--- src/rtl/dlx_mem_arbiter.sv ---
// Shares one single-ported memory bus between the uDLX fetch and data ports.
// One transaction at a time, data before fetch, core stalled until all requested accesses finish.
module dlx_mem_arbiter #(
  parameter int DATA_WIDTH      = 32,
  parameter int INST_ADDR_WIDTH = 20,
  parameter int DATA_ADDR_WIDTH = 32,
  parameter int MEM_ADDR_WIDTH  = 32,
  parameter int TIMEOUT_CYCLES  = 255
) (
  input  logic                       clk,
  input  logic                       rst,
  input  logic                       instr_rd_en,
  input  logic [INST_ADDR_WIDTH-1:0] instr_addr,
  output logic [DATA_WIDTH-1:0]      instruction,
  input  logic                       data_rd_en,
  input  logic                       data_wr_en,
  input  logic [DATA_ADDR_WIDTH-1:0] data_addr,
  input  logic [DATA_WIDTH-1:0]      data_write,
  output logic [DATA_WIDTH-1:0]      data_read,
  output logic                       core_stall,
  output logic                       mem_req,
  output logic                       mem_we,
  output logic [MEM_ADDR_WIDTH-1:0]  mem_addr,
  output logic [DATA_WIDTH-1:0]      mem_wdata,
  input  logic [DATA_WIDTH-1:0]      mem_rdata,
  input  logic                       mem_ack,
  output logic                       bus_error
);

  typedef enum logic [1:0] {S_IDLE, S_ACCESS, S_RESP} state_t;
  typedef enum logic {PORT_INST, PORT_DATA} port_t;

  // Abort fires in the ACCESS cycle whose count would reach TIMEOUT_CYCLES.
  localparam logic [7:0] TO_LAST = 8'(TIMEOUT_CYCLES - 1);

  state_t                    state_q, state_d;
  port_t                     port_q, port_d;
  logic [7:0]                cnt_q, cnt_d;
  logic                      done_i_q, done_i_d;
  logic                      done_d_q, done_d_d;
  logic                      bus_error_q, bus_error_d;
  logic                      mem_req_q, mem_req_d;
  logic                      mem_we_q, mem_we_d;
  logic [MEM_ADDR_WIDTH-1:0] mem_addr_q, mem_addr_d;
  logic [DATA_WIDTH-1:0]     mem_wdata_q, mem_wdata_d;
  logic [DATA_WIDTH-1:0]     instruction_q, instruction_d;
  logic [DATA_WIDTH-1:0]     data_read_q, data_read_d;

  logic data_req, pend_d, pend_i;

  assign data_req   = data_rd_en | data_wr_en;
  assign pend_d     = data_req & ~done_d_q;
  assign pend_i     = instr_rd_en & ~done_i_q;
  assign core_stall = pend_d | pend_i;

  assign mem_req     = mem_req_q;
  assign mem_we      = mem_we_q;
  assign mem_addr    = mem_addr_q;
  assign mem_wdata   = mem_wdata_q;
  assign instruction = instruction_q;
  assign data_read   = data_read_q;
  assign bus_error   = bus_error_q;

  always_comb begin
    state_d       = state_q;
    port_d        = port_q;
    cnt_d         = cnt_q;
    done_i_d      = done_i_q;
    done_d_d      = done_d_q;
    bus_error_d   = bus_error_q;
    mem_req_d     = mem_req_q;
    mem_we_d      = mem_we_q;
    mem_addr_d    = mem_addr_q;
    mem_wdata_d   = mem_wdata_q;
    instruction_d = instruction_q;
    data_read_d   = data_read_q;

    case (state_q)
      S_IDLE: begin
        cnt_d = '0;
        if (pend_d) begin
          port_d      = PORT_DATA;
          mem_we_d    = data_wr_en;
          mem_addr_d  = MEM_ADDR_WIDTH'(data_addr);
          mem_wdata_d = data_write;
          mem_req_d   = 1'b1;
          state_d     = S_ACCESS;
        end else if (pend_i) begin
          port_d     = PORT_INST;
          mem_we_d   = 1'b0;
          mem_addr_d = MEM_ADDR_WIDTH'(instr_addr);
          mem_req_d  = 1'b1;
          state_d    = S_ACCESS;
        end
      end
      S_ACCESS: begin
        cnt_d = cnt_q + 8'd1;
        if (mem_ack || cnt_q == TO_LAST) begin
          mem_req_d = 1'b0;
          state_d   = S_RESP;
          if (!mem_ack) bus_error_d = 1'b1;
          // A timed-out read returns zero; writes never touch data_read.
          if (port_q == PORT_DATA) begin
            done_d_d = 1'b1;
            if (!mem_we_q) data_read_d = mem_ack ? mem_rdata : '0;
          end else begin
            done_i_d      = 1'b1;
            instruction_d = mem_ack ? mem_rdata : '0;
          end
        end
      end
      S_RESP: begin
        cnt_d   = '0;
        state_d = S_IDLE;
      end
      default: state_d = S_IDLE;
    endcase

    // Core advances this cycle, so its next requests count as new ones.
    if (!core_stall) begin
      done_i_d = 1'b0;
      done_d_d = 1'b0;
    end
  end

  always_ff @(posedge clk) begin
    if (rst) begin
      state_q       <= S_IDLE;
      port_q        <= PORT_INST;
      cnt_q         <= '0;
      done_i_q      <= 1'b0;
      done_d_q      <= 1'b0;
      bus_error_q   <= 1'b0;
      mem_req_q     <= 1'b0;
      mem_we_q      <= 1'b0;
      mem_addr_q    <= '0;
      mem_wdata_q   <= '0;
      instruction_q <= '0;
      data_read_q   <= '0;
    end else begin
      state_q       <= state_d;
      port_q        <= port_d;
      cnt_q         <= cnt_d;
      done_i_q      <= done_i_d;
      done_d_q      <= done_d_d;
      bus_error_q   <= bus_error_d;
      mem_req_q     <= mem_req_d;
      mem_we_q      <= mem_we_d;
      mem_addr_q    <= mem_addr_d;
      mem_wdata_q   <= mem_wdata_d;
      instruction_q <= instruction_d;
      data_read_q   <= data_read_d;
    end
  end

endmodule

--- config.mk ---
export PLATFORM = asap7
export DESIGN_NAME = dlx_mem_arbiter
export DESIGN_NICKNAME = d
export VERILOG_FILES = /design/src/rtl/dlx_mem_arbiter.sv
export SDC_FILE = /design/constraint.sdc
export NUM_CORES = 1
export LEC_CHECK = 0
export ABC_CLOCK_PERIOD_IN_PS = 285
export BUFFER_PORTS_ARGS = -buffer_cell BUFx2_ASAP7_75t_R
export CAP_MARGIN = 20
export CORE_UTILIZATION = 24
export CORNER = BC
export CTS_BUF_LIST = BUFx8_ASAP7_75t_R
export CTS_CLUSTER_SIZE = 16
export DETAILED_ROUTE_END_ITERATION = 10
export PLACE_DENSITY_LB_ADDON = 0.2
export SYNTH_ARGS = -nofsm -noshare
export SYNTH_HDL_FRONTEND = slang
export SYNTH_SLANG_ARGS = --single-unit
--- constraint.sdc ---
# times in ps, capacitances in fF
create_clock -name clk -period 285 [get_ports clk]
set_input_delay 28.5 -clock clk [delete_from_list [all_inputs] [get_ports clk]]
set_output_delay 28.5 -clock clk [all_outputs]
set_load 2 [all_outputs]
==> results of run 1 <==
==> cells in the final DEF, fill, tap and decap left out, types with 4 or more instances in the layout <==
cell / Yosys / routed
BUFx3: 0 / 14
AO21x1: 168 / 168
INVx3: 0 / 4
AND3x1: 12 / 12
AOI221x1: 4 / 4
BUFx8: 0 / 21
OA21x2: 45 / 45
INVx1: 137 / 137
OR4x1: 9 / 9
AO22x1: 4 / 4
INVx2: 1 / 6
NOR2x1: 4 / 4
NAND2x1: 12 / 12
BUFx2: 63 / 305
AND5x1: 5 / 5
DFFHQNx1: 144 / 144
AO32x1: 14 / 14
AND2x2: 4 / 4
OA211x2: 109 / 109
==> flip-flops by register name, indices dropped and copies added, names as in the netlist, 2 cells and up <==
| name | cells |
|---|---|
| data_read | 32 |
| mem_addr | 32 |
| instruction | 32 |
| state_q | 2 |
| cnt_q | 8 |
| mem_wdata | 32 |
==> per-stage QoR <==
step / instance area (um2) / total power, W / hold WS [ps] / setup WS (ps) / instances
global placement: 114 / 0.00148 / 42.9 / 60.2 / 1108
finish: 122 / 0.00211 / 3.91 / 51.9 / 1192
floorplan: 94.8 / 0.00132 / 31.1 / 81.8 / 758
global route: 122 / 0.00219 / 0.465 / 45.5 / 1192
detailed placement: 114 / 0.00148 / 42.7 / 60.1 / 1108
CTS: 122 / 0.00213 / 0.00706 / 64.9 / 1190
==> routing by layer <==
metal | global-route usage [%] | routed length [um] | vias up
M7 | 0 | 0 | -
M6 | 0 | 0 | 0
M5 | 2.77 | 161 | 0
M4 | 3.03 | 228 | 186
M3 | 13.0 | 1280 | 455
M2 | 14.8 | 1080 | 4278
M1 | - | - | 3195
==> cells in the mapped netlist (5+ instances only) <==
cell and n:
OA21x2 45, AO21x1 168, AND5x1 5, OA211x2 109, BUFx2 63, NAND2x1 12, DFFHQNx1 144, OR4x1 9
AO32x1 14, INVx1 137, AND3x1 12
==> power by group through the flow <==
stage | Combinational [W] | Sequential, W | Clock (W)
after global routing | 0.000596 | 0.000902 | 0.000688
final | 0.000563 | 0.000899 | 0.000652
after detailed placement | 0.000553 | 0.000923 | 0
after global placement | 0.000553 | 0.000923 | 0
after CTS | 0.000570 | 0.000899 | 0.000664
after floorplan | 0.000399 | 0.000919 | 0
==> logic make-up after synthesis <==
group           count (synthesis)  synth area share [%]
buf+inv                       204                  11.7
flops                         144                  44.3
simple gates                   56                  5.63
compound gates                352                  38.0
xor+xnor                        2                 0.339
==> critical path, stage by stage (launching register included) <==
cell      delay [ps]
DFFHQNx1          46
OR5x1             41
OR4x2             44
AND2x4            38
OA211x2           36
==> area by class of cell <==
| cell class | instances | share of cell area (%) |
|---|---|---|
| Tap cell | 146 | 3.48 |
| Inverter | 138 | 4.96 |
| Sequential cell | 144 | 34.3 |
| Clock inverter | 11 | 0.620 |
| Timing Repair Buffer | 322 | 19.5 |
| Clock buffer | 21 | 3.00 |
| Multi-Input combinational cell | 410 | 34.1 |
==> worst paths after layout <==
kind	cells past startpoint	to	slack, ps
max	4	instruction[7]	52
min	3	mem_addr[28]	4
max reg2reg	4	instruction[7]	52
min reg2reg	1	data_read[28]	43
==> timing repair <==
action	4_1_cts	5_1_grt
gates resized for setup	0	0
endpoints found under the hold margin	45	2
setup buffers	0	0
hold buffers	50	2
==> metrics.md, run 1 <==
| Metric | Value |
|---|---|
| DIE WIDTH | `21.9 um` |
| #FFs+latches synth | `144` |
| CTS tree | `built` |
| Vias in the first global route | `7524` |
| Switching Share | `28.8%` |
| WP data required | `331 ps` |
| Vias per cell | `6.81` |
| Worst slew margin | `58.8%` |
| Ports | `254` |
| Reg2reg start | `cnt_q[3]` |
| Yosys cell types | `29` |
| Layout area overhead | `29.1%` |
| Initial Util | `24.3%` |
| Number of cells produced by synthesis | `758` |
| Vias | `8114` |
| Synth area leaders | `DFFHQNx1 (44%), AO21x1 (16%), OA211x2 (13%)` |
| Critical Path Fanout Max | `58` |
| Setup crit end kind | `flop` |
| Worst path arrival time | `279 ps` |
| Cell area power density | `17300 nW/um2` |
| Average routed wire per standard cell | `2.30 um` |
| Post-DRT Antenna Nets | `0` |
| F_max | `4290 MHz` |
| Skew-Pair Late Insertion Delay | `49 ps` |
| Routability cong. | `0.543` |
| Clock root buffer | `BUFx8` |
| Status | `finished clean` |
| RSZ-0062 raised after global routing | `false` |
| Worst-path clk slew | `13 ps` |
| Sw power | `0.000609 W` |
| Yosys warns | `1` |
| Die ar. | `478 um2` |
| Ratio of cells with drive above 1 in the final layout | `49.5%` |
| Setup-failing EPs final | `0` |
| Period utilisation layout | `81.8%` |
| Reg power frac | `42.5%` |
| Tightest Pin Transition | `132 ps` |
| Max cap viols | `0` |
| Diodes inserted | `0` |
| H-tree depth | `4` |
| Slew Limit Fails | `0` |
| Drt initial violations | `178` |
| Total clock sinks | `144` |
| Core Rows | `73` |
| Peak VDD IR | `4.12 mV` |
| # fillers | `1883` |
| Sequential cell area fraction in the yosys report | `44.3%` |
| Lkg Pwr | `74.8 nW` |
| Worst setup SP type | `flop` |
| Congestion Overflow GR | `0` |
| Share of the synthesized area in the top cell type | `44.3%` |
| Nets | `1155` |
| Post-Syn Area | `94.8 um2` |
| Hold path start | `data_addr[28]` |
| Clock Path Buffers | `2` |
| Core area | `391 um2` |
| Crit path time final | `233 ps` |
| Residual DRC | `0` |
| Largest net degree at the start of global routing | `59` |
| Ys flop type | `DFFHQNx1` |
| Mean Syn Cell Area | `0.125 um2` |
| Dpl hpwl | `1890 um` |
| Comb pwr share | `26.6%` |
| Crit path kind | `flop to flop` |
| Die Ht | `21.9 um` |
| TritonRoute pass-1 iters | `4` |
| Total GRT Usage | `6.83%` |
| First-pass GRT wire length | `4130 um` |
| Worst Setup SP | `cnt_q[3]` |
| Clock power share | `30.8%` |
| P_int | `0.00151 W` |
| Num CTS Buffers | `17` |
| Synth area leader | `DFFHQNx1` |
| FFs w/ async S/R, synth | `0%` |
| Layout Skew | `3.05 ps` |
| Multi-input logic area | `41.7 um2` |
| Mapped Nets | `880` |
| Fin Setup TNS | `0 ps` |
| Final hold viol count | `0` |
| Reg area | `42.0 um2` |
| Wirelength, routed | `2740 um` |
| Port bufs | `253` |
| Fin util | `31.3%` |
| Worst hold path class | `input pin to flop` |
(Power assumes the default switching activity.)
==> run 2: changes to the inputs <==
Settings changed: ABC_CLOCK_PERIOD_IN_PS 285 to 200.
Clock period 285 ps to 200 ps, I/O delays scaled along.
==> run 2 against run 1 <==
  * Final area rose by 4.4%
  * Cell count increased by 5.5%
  * Total power is 44% higher
  * Utilization up 1.4 points
  * Clock power grew 42%
  * Die area unchanged
  * Clock skew hardly changed
  * Sequential power rose by 42%
  * Critical path depth did not move
  * Register-to-register slack worse by 39 ps
  * Wire length is 1.7% higher
  * Critical endpoint is now mem_wdata[4]
==> metrics.md, run 2 (synthesized netlist as in run 1, its figures left out) <==
| Metric | Value |
|---|---|
| TritonRoute pass-1 iters | `4 (unchanged)` |
| DIE WIDTH | `21.9 um (unchanged)` |
| Most common cell after layout, fill and taps aside | `BUFx2 (unchanged)` |
| Cell area power density | `23900 nW/um2 (was 17300 nW/um2)` |
| Multi-input logic area | `41.7 um2 (unchanged)` |
| Setup crit end kind | `flop (unchanged)` |
| Vias | `8348 (was 8114)` |
| Reg2Reg Depth | `4 (unchanged)` |
| Sw power | `0.000908 W (was 0.000609 W)` |
| Worst path arrival time | `234 ps (was 279 ps)` |
| Setup-failing EPs final | `0 (unchanged)` |
| GRT M2 Usage | `14.9% (was 14.8%)` |
| RR Endpoint | `mem_wdata[4] (was instruction[7])` |
| Layout Skew | `3.09 ps (was 3.05 ps)` |
| Critical Path Fanout Max | `31 (was 58)` |
| Clock root buffer | `BUFx8 (unchanged)` |
| Slew Limit Fails | `0 (unchanged)` |
| GR Layer Usage M3 | `13.6% (was 13.0%)` |
| Largest delay share family, worst path | `flip-flops (was simple AND/OR/NAND/NOR gates)` |
| Vias in the first global route | `8009 (was 7524)` |
| Clock Path Buffers | `2 (unchanged)` |
| Clock power share | `30.5% (was 30.8%)` |
| CTS resizes | `0 (unchanged)` |
| CP Depth | `4 (unchanged)` |
| Worst-path clk slew | `14 ps (was 13 ps)` |
| Worst hold path class | `input pin to flop (unchanged)` |
| Largest net degree at the start of global routing | `43 (was 59)` |
| Die ar. | `478 um2 (unchanged)` |
| Dpl hpwl | `1970 um (was 1890 um)` |
| Skew-Pair Late Insertion Delay | `49 ps (about the same)` |
| Slowest cell on crit path | `DFFHQNx1 (unchanged)` |
| Layout area overhead | `34.8% (was 29.1%)` |
| Fin Setup TNS | `0 ps (unchanged)` |
| Nets | `1221 (was 1155)` |
| Pre-CTS WS | `12.6 ps (was 60.1 ps)` |
| Ports | `254 (unchanged)` |
| Tightest Pin Transition | `101 ps (was 132 ps)` |
| Drt initial violations | `141 (was 178)` |
| CTS tree | `built (unchanged)` |
| Final hold viol count | `0 (unchanged)` |
| WP data required | `247 ps (was 331 ps)` |
| RSZ-0062 raised after global routing | `false (unchanged)` |
| Average routed wire per standard cell | `2.22 um (was 2.30 um)` |
| Die Ht | `21.9 um (unchanged)` |
| Most used routing layer | `M2 (unchanged)` |
| Max cap viols | `0 (unchanged)` |
| End of the critical path | `mem_wdata[4] (was instruction[7])` |
| Switching Share | `29.8% (was 28.8%)` |
| Most frequent cells in the layout | `BUFx2 (345), AO21x1 (168), DFFHQNx1 (144) (was BUFx2 (305), AO21x1 (168), DFFHQNx1 (144))` |
| Diodes inserted | `0 (unchanged)` |
| F_max | `5330 MHz (was 4290 MHz)` |
| Congestion Overflow GR | `0 (unchanged)` |
| Core area | `391 um2 (unchanged)` |
| Vias per cell | `6.64 (was 6.81)` |
| Comb pwr share | `27.6% (was 26.6%)` |
| Final setup margin | `12.5 ps (was 51.9 ps)` |
| Reg power frac | `41.9% (was 42.5%)` |
| Total clock sinks | `144 (unchanged)` |
| Residual DRC | `0 (unchanged)` |
| Crit path kind | `flop to flop (unchanged)` |
| M4 global-route usage | `2.83% (was 3.03%)` |
| Ratio of cells with drive above 1 in the final layout | `52.5% (was 49.5%)` |
| CP bufs+invs | `1 (was 0)` |
| Worst setup SP type | `flop (unchanged)` |
| CP cell instances | `AND2x2 -> BUFx3 -> AO21x1 -> OA211x2 (was OR5x1 -> OR4x2 -> AND2x4 -> OA211x2)` |
| Total GRT Usage | `7.01% (was 6.83%)` |
| First-pass GRT wire length | `4230 um (was 4130 um)` |
| Critical Path Max Stage Delay | `54 ps (was 46 ps)` |
| Reg2reg start | `state_q[1] (was cnt_q[3])` |
| Wirelength, routed | `2790 um (was 2740 um)` |
| Initial Util | `24.3% (unchanged)` |
| # fillers | `1983 (was 1883)` |
| Status | `finished clean (unchanged)` |
| Worst slew margin | `68.5% (was 58.8%)` |
| P_int | `0.00214 W (was 0.00151 W)` |
| Period utilisation layout | `93.7% (was 81.8%)` |
| Lkg Pwr | `79.3 nW (was 74.8 nW)` |
| R2R setup slack | `13 ps (was 52 ps)` |
| Reg area | `42.0 um2 (unchanged)` |
| Core Rows | `73 (unchanged)` |
| Port bufs | `253 (unchanged)` |
| Peak VDD IR | `6.25 mV (was 4.12 mV)` |
| H-tree depth | `4 (unchanged)` |
| Num CTS Buffers | `17 (unchanged)` |
| Post-DRT Antenna Nets | `0 (unchanged)` |
| Routability cong. | `0.534 (was 0.543)` |
| Crit path time final | `187 ps (was 233 ps)` |
| Worst Setup SP | `state_q[1] (was cnt_q[3])` |
-- run 2: cell types whose count changed in the layout (fill, tap and decap cells not counted) --
cell | previous run | this run
BUFx2 | 305 | 345
BUFx3 | 14 | 36
BUFx6f | 3 | 7
INVx4 | 1 | 5
BUFx8 | 21 | 19
INVx2 | 6 | 4
INVx3 | 4 | 2
INVx6 | 0 | 2
-- run 2: area by class of cell --
| cell class | count | share of cell area [%] |
|---|---|---|
| clock buffers | 19 | 2.60 |
| clock inverters | 13 | 0.845 |
| inverters | 138 | 4.75 |
| multi-input cells | 410 | 32.6 |
| flip-flops and latches | 144 | 32.9 |
| well taps | 146 | 3.33 |
| repair buffers | 388 | 23.0 |
-- run 2: power by group through the flow --
stage | sequential, W | clock, W | combinational (W)
4_1_cts | 0.00128 | 0.000948 | 0.000852
6_report | 0.00128 | 0.000929 | 0.000842
3_5_place_dp | 0.00131 | 0 | 0.000809
3_3_place_gp | 0.00131 | 0 | 0.000810
5_1_grt | 0.00128 | 0.000981 | 0.000888
2_1_floorplan | 0.00131 | 0 | 0.000568
-- run 2: worst reg2reg max path, stage delays in order (launching register included) --
cell and delay (ps):
DFFHQNx1 54, AND2x2 33, BUFx3 31, AO21x1 41
OA211x2 26
-- run 2: per-layer routing --
layer,routed length (um),up-vias,part of all wire (%)
M1,-,3327,-
M3,1300,493,47
M6,0,2,0
M7,0,-,0
M2,1080,4331,39
M5,175,2,6.3
M4,227,193,8.1
-- run 2: worst min path at each step --
| stage | from | end | slack, ps | cells past startpoint |
|---|---|---|---|---|
| 2_1_floorplan | data_addr[20] | mem_addr[20] | 23 | 1 |
| 3_3_place_gp | data_addr[30] | mem_addr[30] | 34 | 2 |
| 3_5_place_dp | data_addr[24] | mem_addr[24] | 34 | 2 |
| 4_1_cts | data_write[29] | mem_wdata[29] | 0.4 | 3 |
| 5_1_grt | data_write[29] | mem_wdata[29] | 1 | 3 |
| 6_report | data_write[29] | mem_wdata[29] | 5 | 3 |
-- run 2: what timing repair did --
item,4_1_cts,5_1_grt
endpoints found under the hold margin,54,0
hold buffers,92,0
setup buffers,1,0
endpoints found under the setup margin,1,0
-- run 2: metrics by stage --
step | utilization [%] | area, um2 | power, W | hold slack (ps) | std cells
6_report | 32.7 | 128 | 0.00305 | 4.98 | 1258
5_1_grt | 32.7 | 128 | 0.00315 | 1.03 | 1258
4_1_cts | 32.7 | 128 | 0.00308 | 0.439 | 1258
3_5_place_dp | 29.8 | 117 | 0.00212 | 34.4 | 1133
3_3_place_gp | 29.8 | 117 | 0.00212 | 34.4 | 1133
2_1_floorplan | - | 94.8 | 0.00188 | 22.6 | 758
==> run 3: changes to the inputs <==
Settings changed: ABC_AREA set to 1.
==> run 3 against run 2 <==
  * Combinational power fell by 3.7%
  * Worst setup slack improved by 1.2 ps
  * Global-route usage fell by 0.40 points
  * Total power fell by 2.8%
  * Count of clock-buffer cells in the layout rose by 1
  * Register-to-register slack barely moved
  * Synthesized area rose by 13%
  * Clock power fell by 2%
  * Clock skew rose by 0.65 ps
  * Sequential power fell by 3%
  * Wire length rose by 2.4%
  * Critical path depth rose by 3
==> metrics.md, run 3 <==
| Metric | Value |
|---|---|
| Status | `finished clean (unchanged)` |
| Reg power frac | `41.9% (about the same)` |
| Layout Skew | `3.74 ps (was 3.09 ps)` |
| Count leader, synth | `INVx1 (was AO21x1)` |
| Reg2Reg Depth | `7 (was 4)` |
| Hold Path Depth | `5 (was 3)` |
| Clock Path Buffers | `2 (unchanged)` |
| Congestion Overflow GR | `0 (unchanged)` |
| Nets | `1386 (was 1221)` |
| Total clock sinks | `144 (unchanged)` |
| Sw power | `0.000906 W (was 0.000908 W)` |
| H-tree depth | `4 (unchanged)` |
| Diodes inserted | `0 (unchanged)` |
| Routability cong. | `0.551 (was 0.534)` |
| First-pass GRT wire length | `4410 um (was 4230 um)` |
| # fillers | `2223 (was 1983)` |
| Num CTS Buffers | `17 (unchanged)` |
| Die ar. | `534 um2 (was 478 um2)` |
| Mean Syn Cell Area | `0.119 um2 (was 0.125 um2)` |
| Sequential cell area fraction in the yosys report | `39.2% (was 44.3%)` |
| Vias per cell | `5.86 (was 6.64)` |
| Drt initial violations | `128 (was 141)` |
| Port bufs | `253 (unchanged)` |
| M3 routed WL | `1330 um (was 1300 um)` |
| Comb pwr share | `27.4% (was 27.6%)` |
| Die Ht | `23.1 um (was 21.9 um)` |
| Yosys cell types | `26 (was 29)` |
| R2R setup slack | `14 ps (was 13 ps)` |
| Hold path start | `mem_rdata[18] (was data_write[29])` |
| DRT M2 WL | `1160 um (was 1080 um)` |
| Setup bufs post-CTS | `0 (was 1)` |
| Synth top cells by count | `INVx1 (198), DFFHQNx1 (144), OA21x2 (93), NAND2x1 (75) (was AO21x1 (168), DFFHQNx1 (144), INVx1 (137), OA211x2 (109), BUFx2 (63))` |
| Worst path arrival time | `221 ps (was 234 ps)` |
| Share of the synthesized area in the top cell type | `39.2% (was 44.3%)` |
| Slew Limit Fails | `0 (unchanged)` |
| Crit path kind | `flop to flop (unchanged)` |
| F_max | `5370 MHz (was 5330 MHz)` |
| Core Rows | `77 (was 73)` |
| Max cap viols | `0 (unchanged)` |
| Total GRT Usage | `6.62% (was 7.01%)` |
| Lkg Pwr | `87.2 nW (was 79.3 nW)` |
| Setup-failing EPs final | `0 (unchanged)` |
| Core area | `438 um2 (was 391 um2)` |
| CTS tree | `built (unchanged)` |
| Cell area power density | `20900 nW/um2 (was 23900 nW/um2)` |
| Switching Share | `30.6% (was 29.8%)` |
| Fin util | `32.4% (was 32.7%)` |
| Post-Syn Area | `107 um2 (was 94.8 um2)` |
| Worst setup SP type | `flop (unchanged)` |
| RSZ-0062 raised after global routing | `false (unchanged)` |
| Multi-input logic area | `51.0 um2 (was 41.7 um2)` |
| Synth area leaders | `DFFHQNx1 (39%), OA21x2 (8.9%), INVx1 (8.1%) (was DFFHQNx1 (44%), AO21x1 (16%), OA211x2 (13%))` |
| Clock root buffer | `BUFx8 (unchanged)` |
| FFs w/ async S/R, synth | `0% (unchanged)` |
| P_int | `0.00206 W (was 0.00214 W)` |
| Residual DRC | `0 (unchanged)` |
| Reg2reg start | `cnt_q[3] (was state_q[1])` |
| Fin Setup TNS | `0 ps (unchanged)` |
| Clock power share | `30.7% (was 30.5%)` |
| CTS resizes | `0 (unchanged)` |
| Worst hold endpoint | `instruction[18] (was mem_wdata[29])` |
| #FFs+latches synth | `144 (unchanged)` |
| RR Endpoint | `instruction[4] (was mem_wdata[4])` |
| Critical Path Fanout Max | `11 (was 31)` |
| WP data required | `235 ps (was 247 ps)` |
| Worst-path clk slew | `14 ps (about the same)` |
| Period utilisation layout | `93.1% (was 93.7%)` |
| Synth area leader | `DFFHQNx1 (unchanged)` |
| Setup crit end kind | `flop (unchanged)` |
| Number of cells produced by synthesis | `896 (was 758)` |
| Largest net degree at the start of global routing | `45 (was 43)` |
| Worst hold path class | `input pin to flop (unchanged)` |
| Post-DRT Antenna Nets | `0 (unchanged)` |
| Initial Util | `24.4% (was 24.3%)` |
| Worst slew margin | `67.2% (was 68.5%)` |
| Wirelength, routed | `2860 um (was 2790 um)` |
| Mapped Nets | `1018 (was 880)` |
| Tot Pwr | `0.00296 W (was 0.00305 W)` |
| Tightest Pin Transition | `105 ps (was 101 ps)` |
| Ratio of cells with drive above 1 in the final layout | `49.5% (was 52.5%)` |
| Ys flop type | `DFFHQNx1 (unchanged)` |
| DIE WIDTH | `23.1 um (was 21.9 um)` |
| Layout area overhead | `32.5% (was 34.8%)` |
| TritonRoute pass-1 iters | `4 (unchanged)` |
| M4 WL | `215 um (was 227 um)` |
| Ports | `254 (unchanged)` |
| Vias | `8384 (was 8348)` |
| Final hold viol count | `0 (unchanged)` |
| Average routed wire per standard cell | `2.00 um (was 2.22 um)` |
| Most common cell after layout, fill and taps aside | `BUFx2 (unchanged)` |
| Crit path time final | `186 ps (was 187 ps)` |
| Peak VDD IR | `5.08 mV (was 6.25 mV)` |
| Reg area | `42.0 um2 (unchanged)` |
| Yosys warns | `1 (unchanged)` |
| Most frequent cells in the layout | `BUFx2 (375), INVx1 (197), DFFHQNx1 (144) (was BUFx2 (345), AO21x1 (168), DFFHQNx1 (144))` |
| Vias in the first global route | `8266 (was 8009)` |
| Skew-Pair Late Insertion Delay | `50 ps (was 49 ps)` |
| Dpl hpwl | `2130 um (was 1970 um)` |
## run 3: cell types whose count changed after synthesis, sizes merged, moves of 14 or more
| cell | previous run | this run |
|---|---|---|
| NOR2 | 4 | 50 |
| AO21 | 168 | 26 |
| OA21 | 45 | 93 |
| INV | 138 | 203 |
| NAND3 | 0 | 22 |
| NAND2 | 12 | 77 |
| OAI21 | 3 | 44 |
| OA211 | 109 | 0 |
| AOI21 | 2 | 69 |
| AND2 | 5 | 69 |
| OR4 | 10 | 33 |
| AO32 | 14 | 0 |
## run 3: through the flow
stage / cells / setup WS [ps] / hold WS [ps] / instance area [um2]
after CTS: 1430 / 13.4 / 2.91 / 142
after global routing: 1430 / 4.54 / 4.39 / 142
final: 1430 / 13.7 / 6.53 / 142
after global placement: 1276 / 17.3 / 37.1 / 129
after detailed placement: 1276 / 16.4 / 37.2 / 129
after floorplan: 896 / 21.7 / 25.2 / 107
## run 3: worst max-delay path by stage
stage / from / end / slack, ps / depth (start not counted)
global route: cnt_q[4] / instruction[4] / 5 / 7
detailed placement: state_q[1] / mem_req / 16 / 7
floorplan: state_q[1] / data_read[10] / 22 / 7
global placement: state_q[1] / mem_req / 17 / 7
CTS: cnt_q[4] / instruction[6] / 13 / 7
finish: cnt_q[3] / instruction[4] / 14 / 7
## run 3: critical path: stages (launching register included)
cell	delay [ps]
DFFHQNx1	45
NOR2x1	14
NAND2x1	13
OAI21x1	20
NAND2x2	32
BUFx6f	25
OAI21x1	10
AOI21x1	9
## run 3: power by group through the flow
stage	Sequential [W]	Combinational (W)	Clock, W
floorplan	0.00127	0.000566	0
global placement	0.00128	0.000767	0
detailed placement	0.00128	0.000767	0
CTS	0.00124	0.000823	0.000935
global route	0.00124	0.000855	0.000969
finish	0.00124	0.000811	0.000911
## run 3: repair_timing
item,CTS,global route
endpoints found under the hold margin,103,0
setup endpoints to repair,0,0
hold buffers,123,0
## run 3: area by class of cell
cell class	instances	area share, %
multi-input cells	489	36.0
repair buffers	409	21.9
flip-flops and latches	144	29.6
clock inverters	11	0.555
well taps	154	3.17
clock buffers	20	2.47
inverters	203	6.34
## run 3: metal layers
layer	vias up	share of wire, %	GRT usage (%)
M7	-	0	0
M6	0	0	0
M5	0	5.2	2.47
M4	161	7.5	2.76
M3	405	47	12.9
M2	4319	41	14.3
M1	3499	-	-
## run 3: cell families after synthesis
kind of cell / Yosys count / synth area share (%)
flip-flops: 144 / 39.2
buffers and inverters: 263 / 13.1
AO/OA/AOI/OAI: 234 / 23.6
AND/OR/NAND/NOR: 255 / 24.1
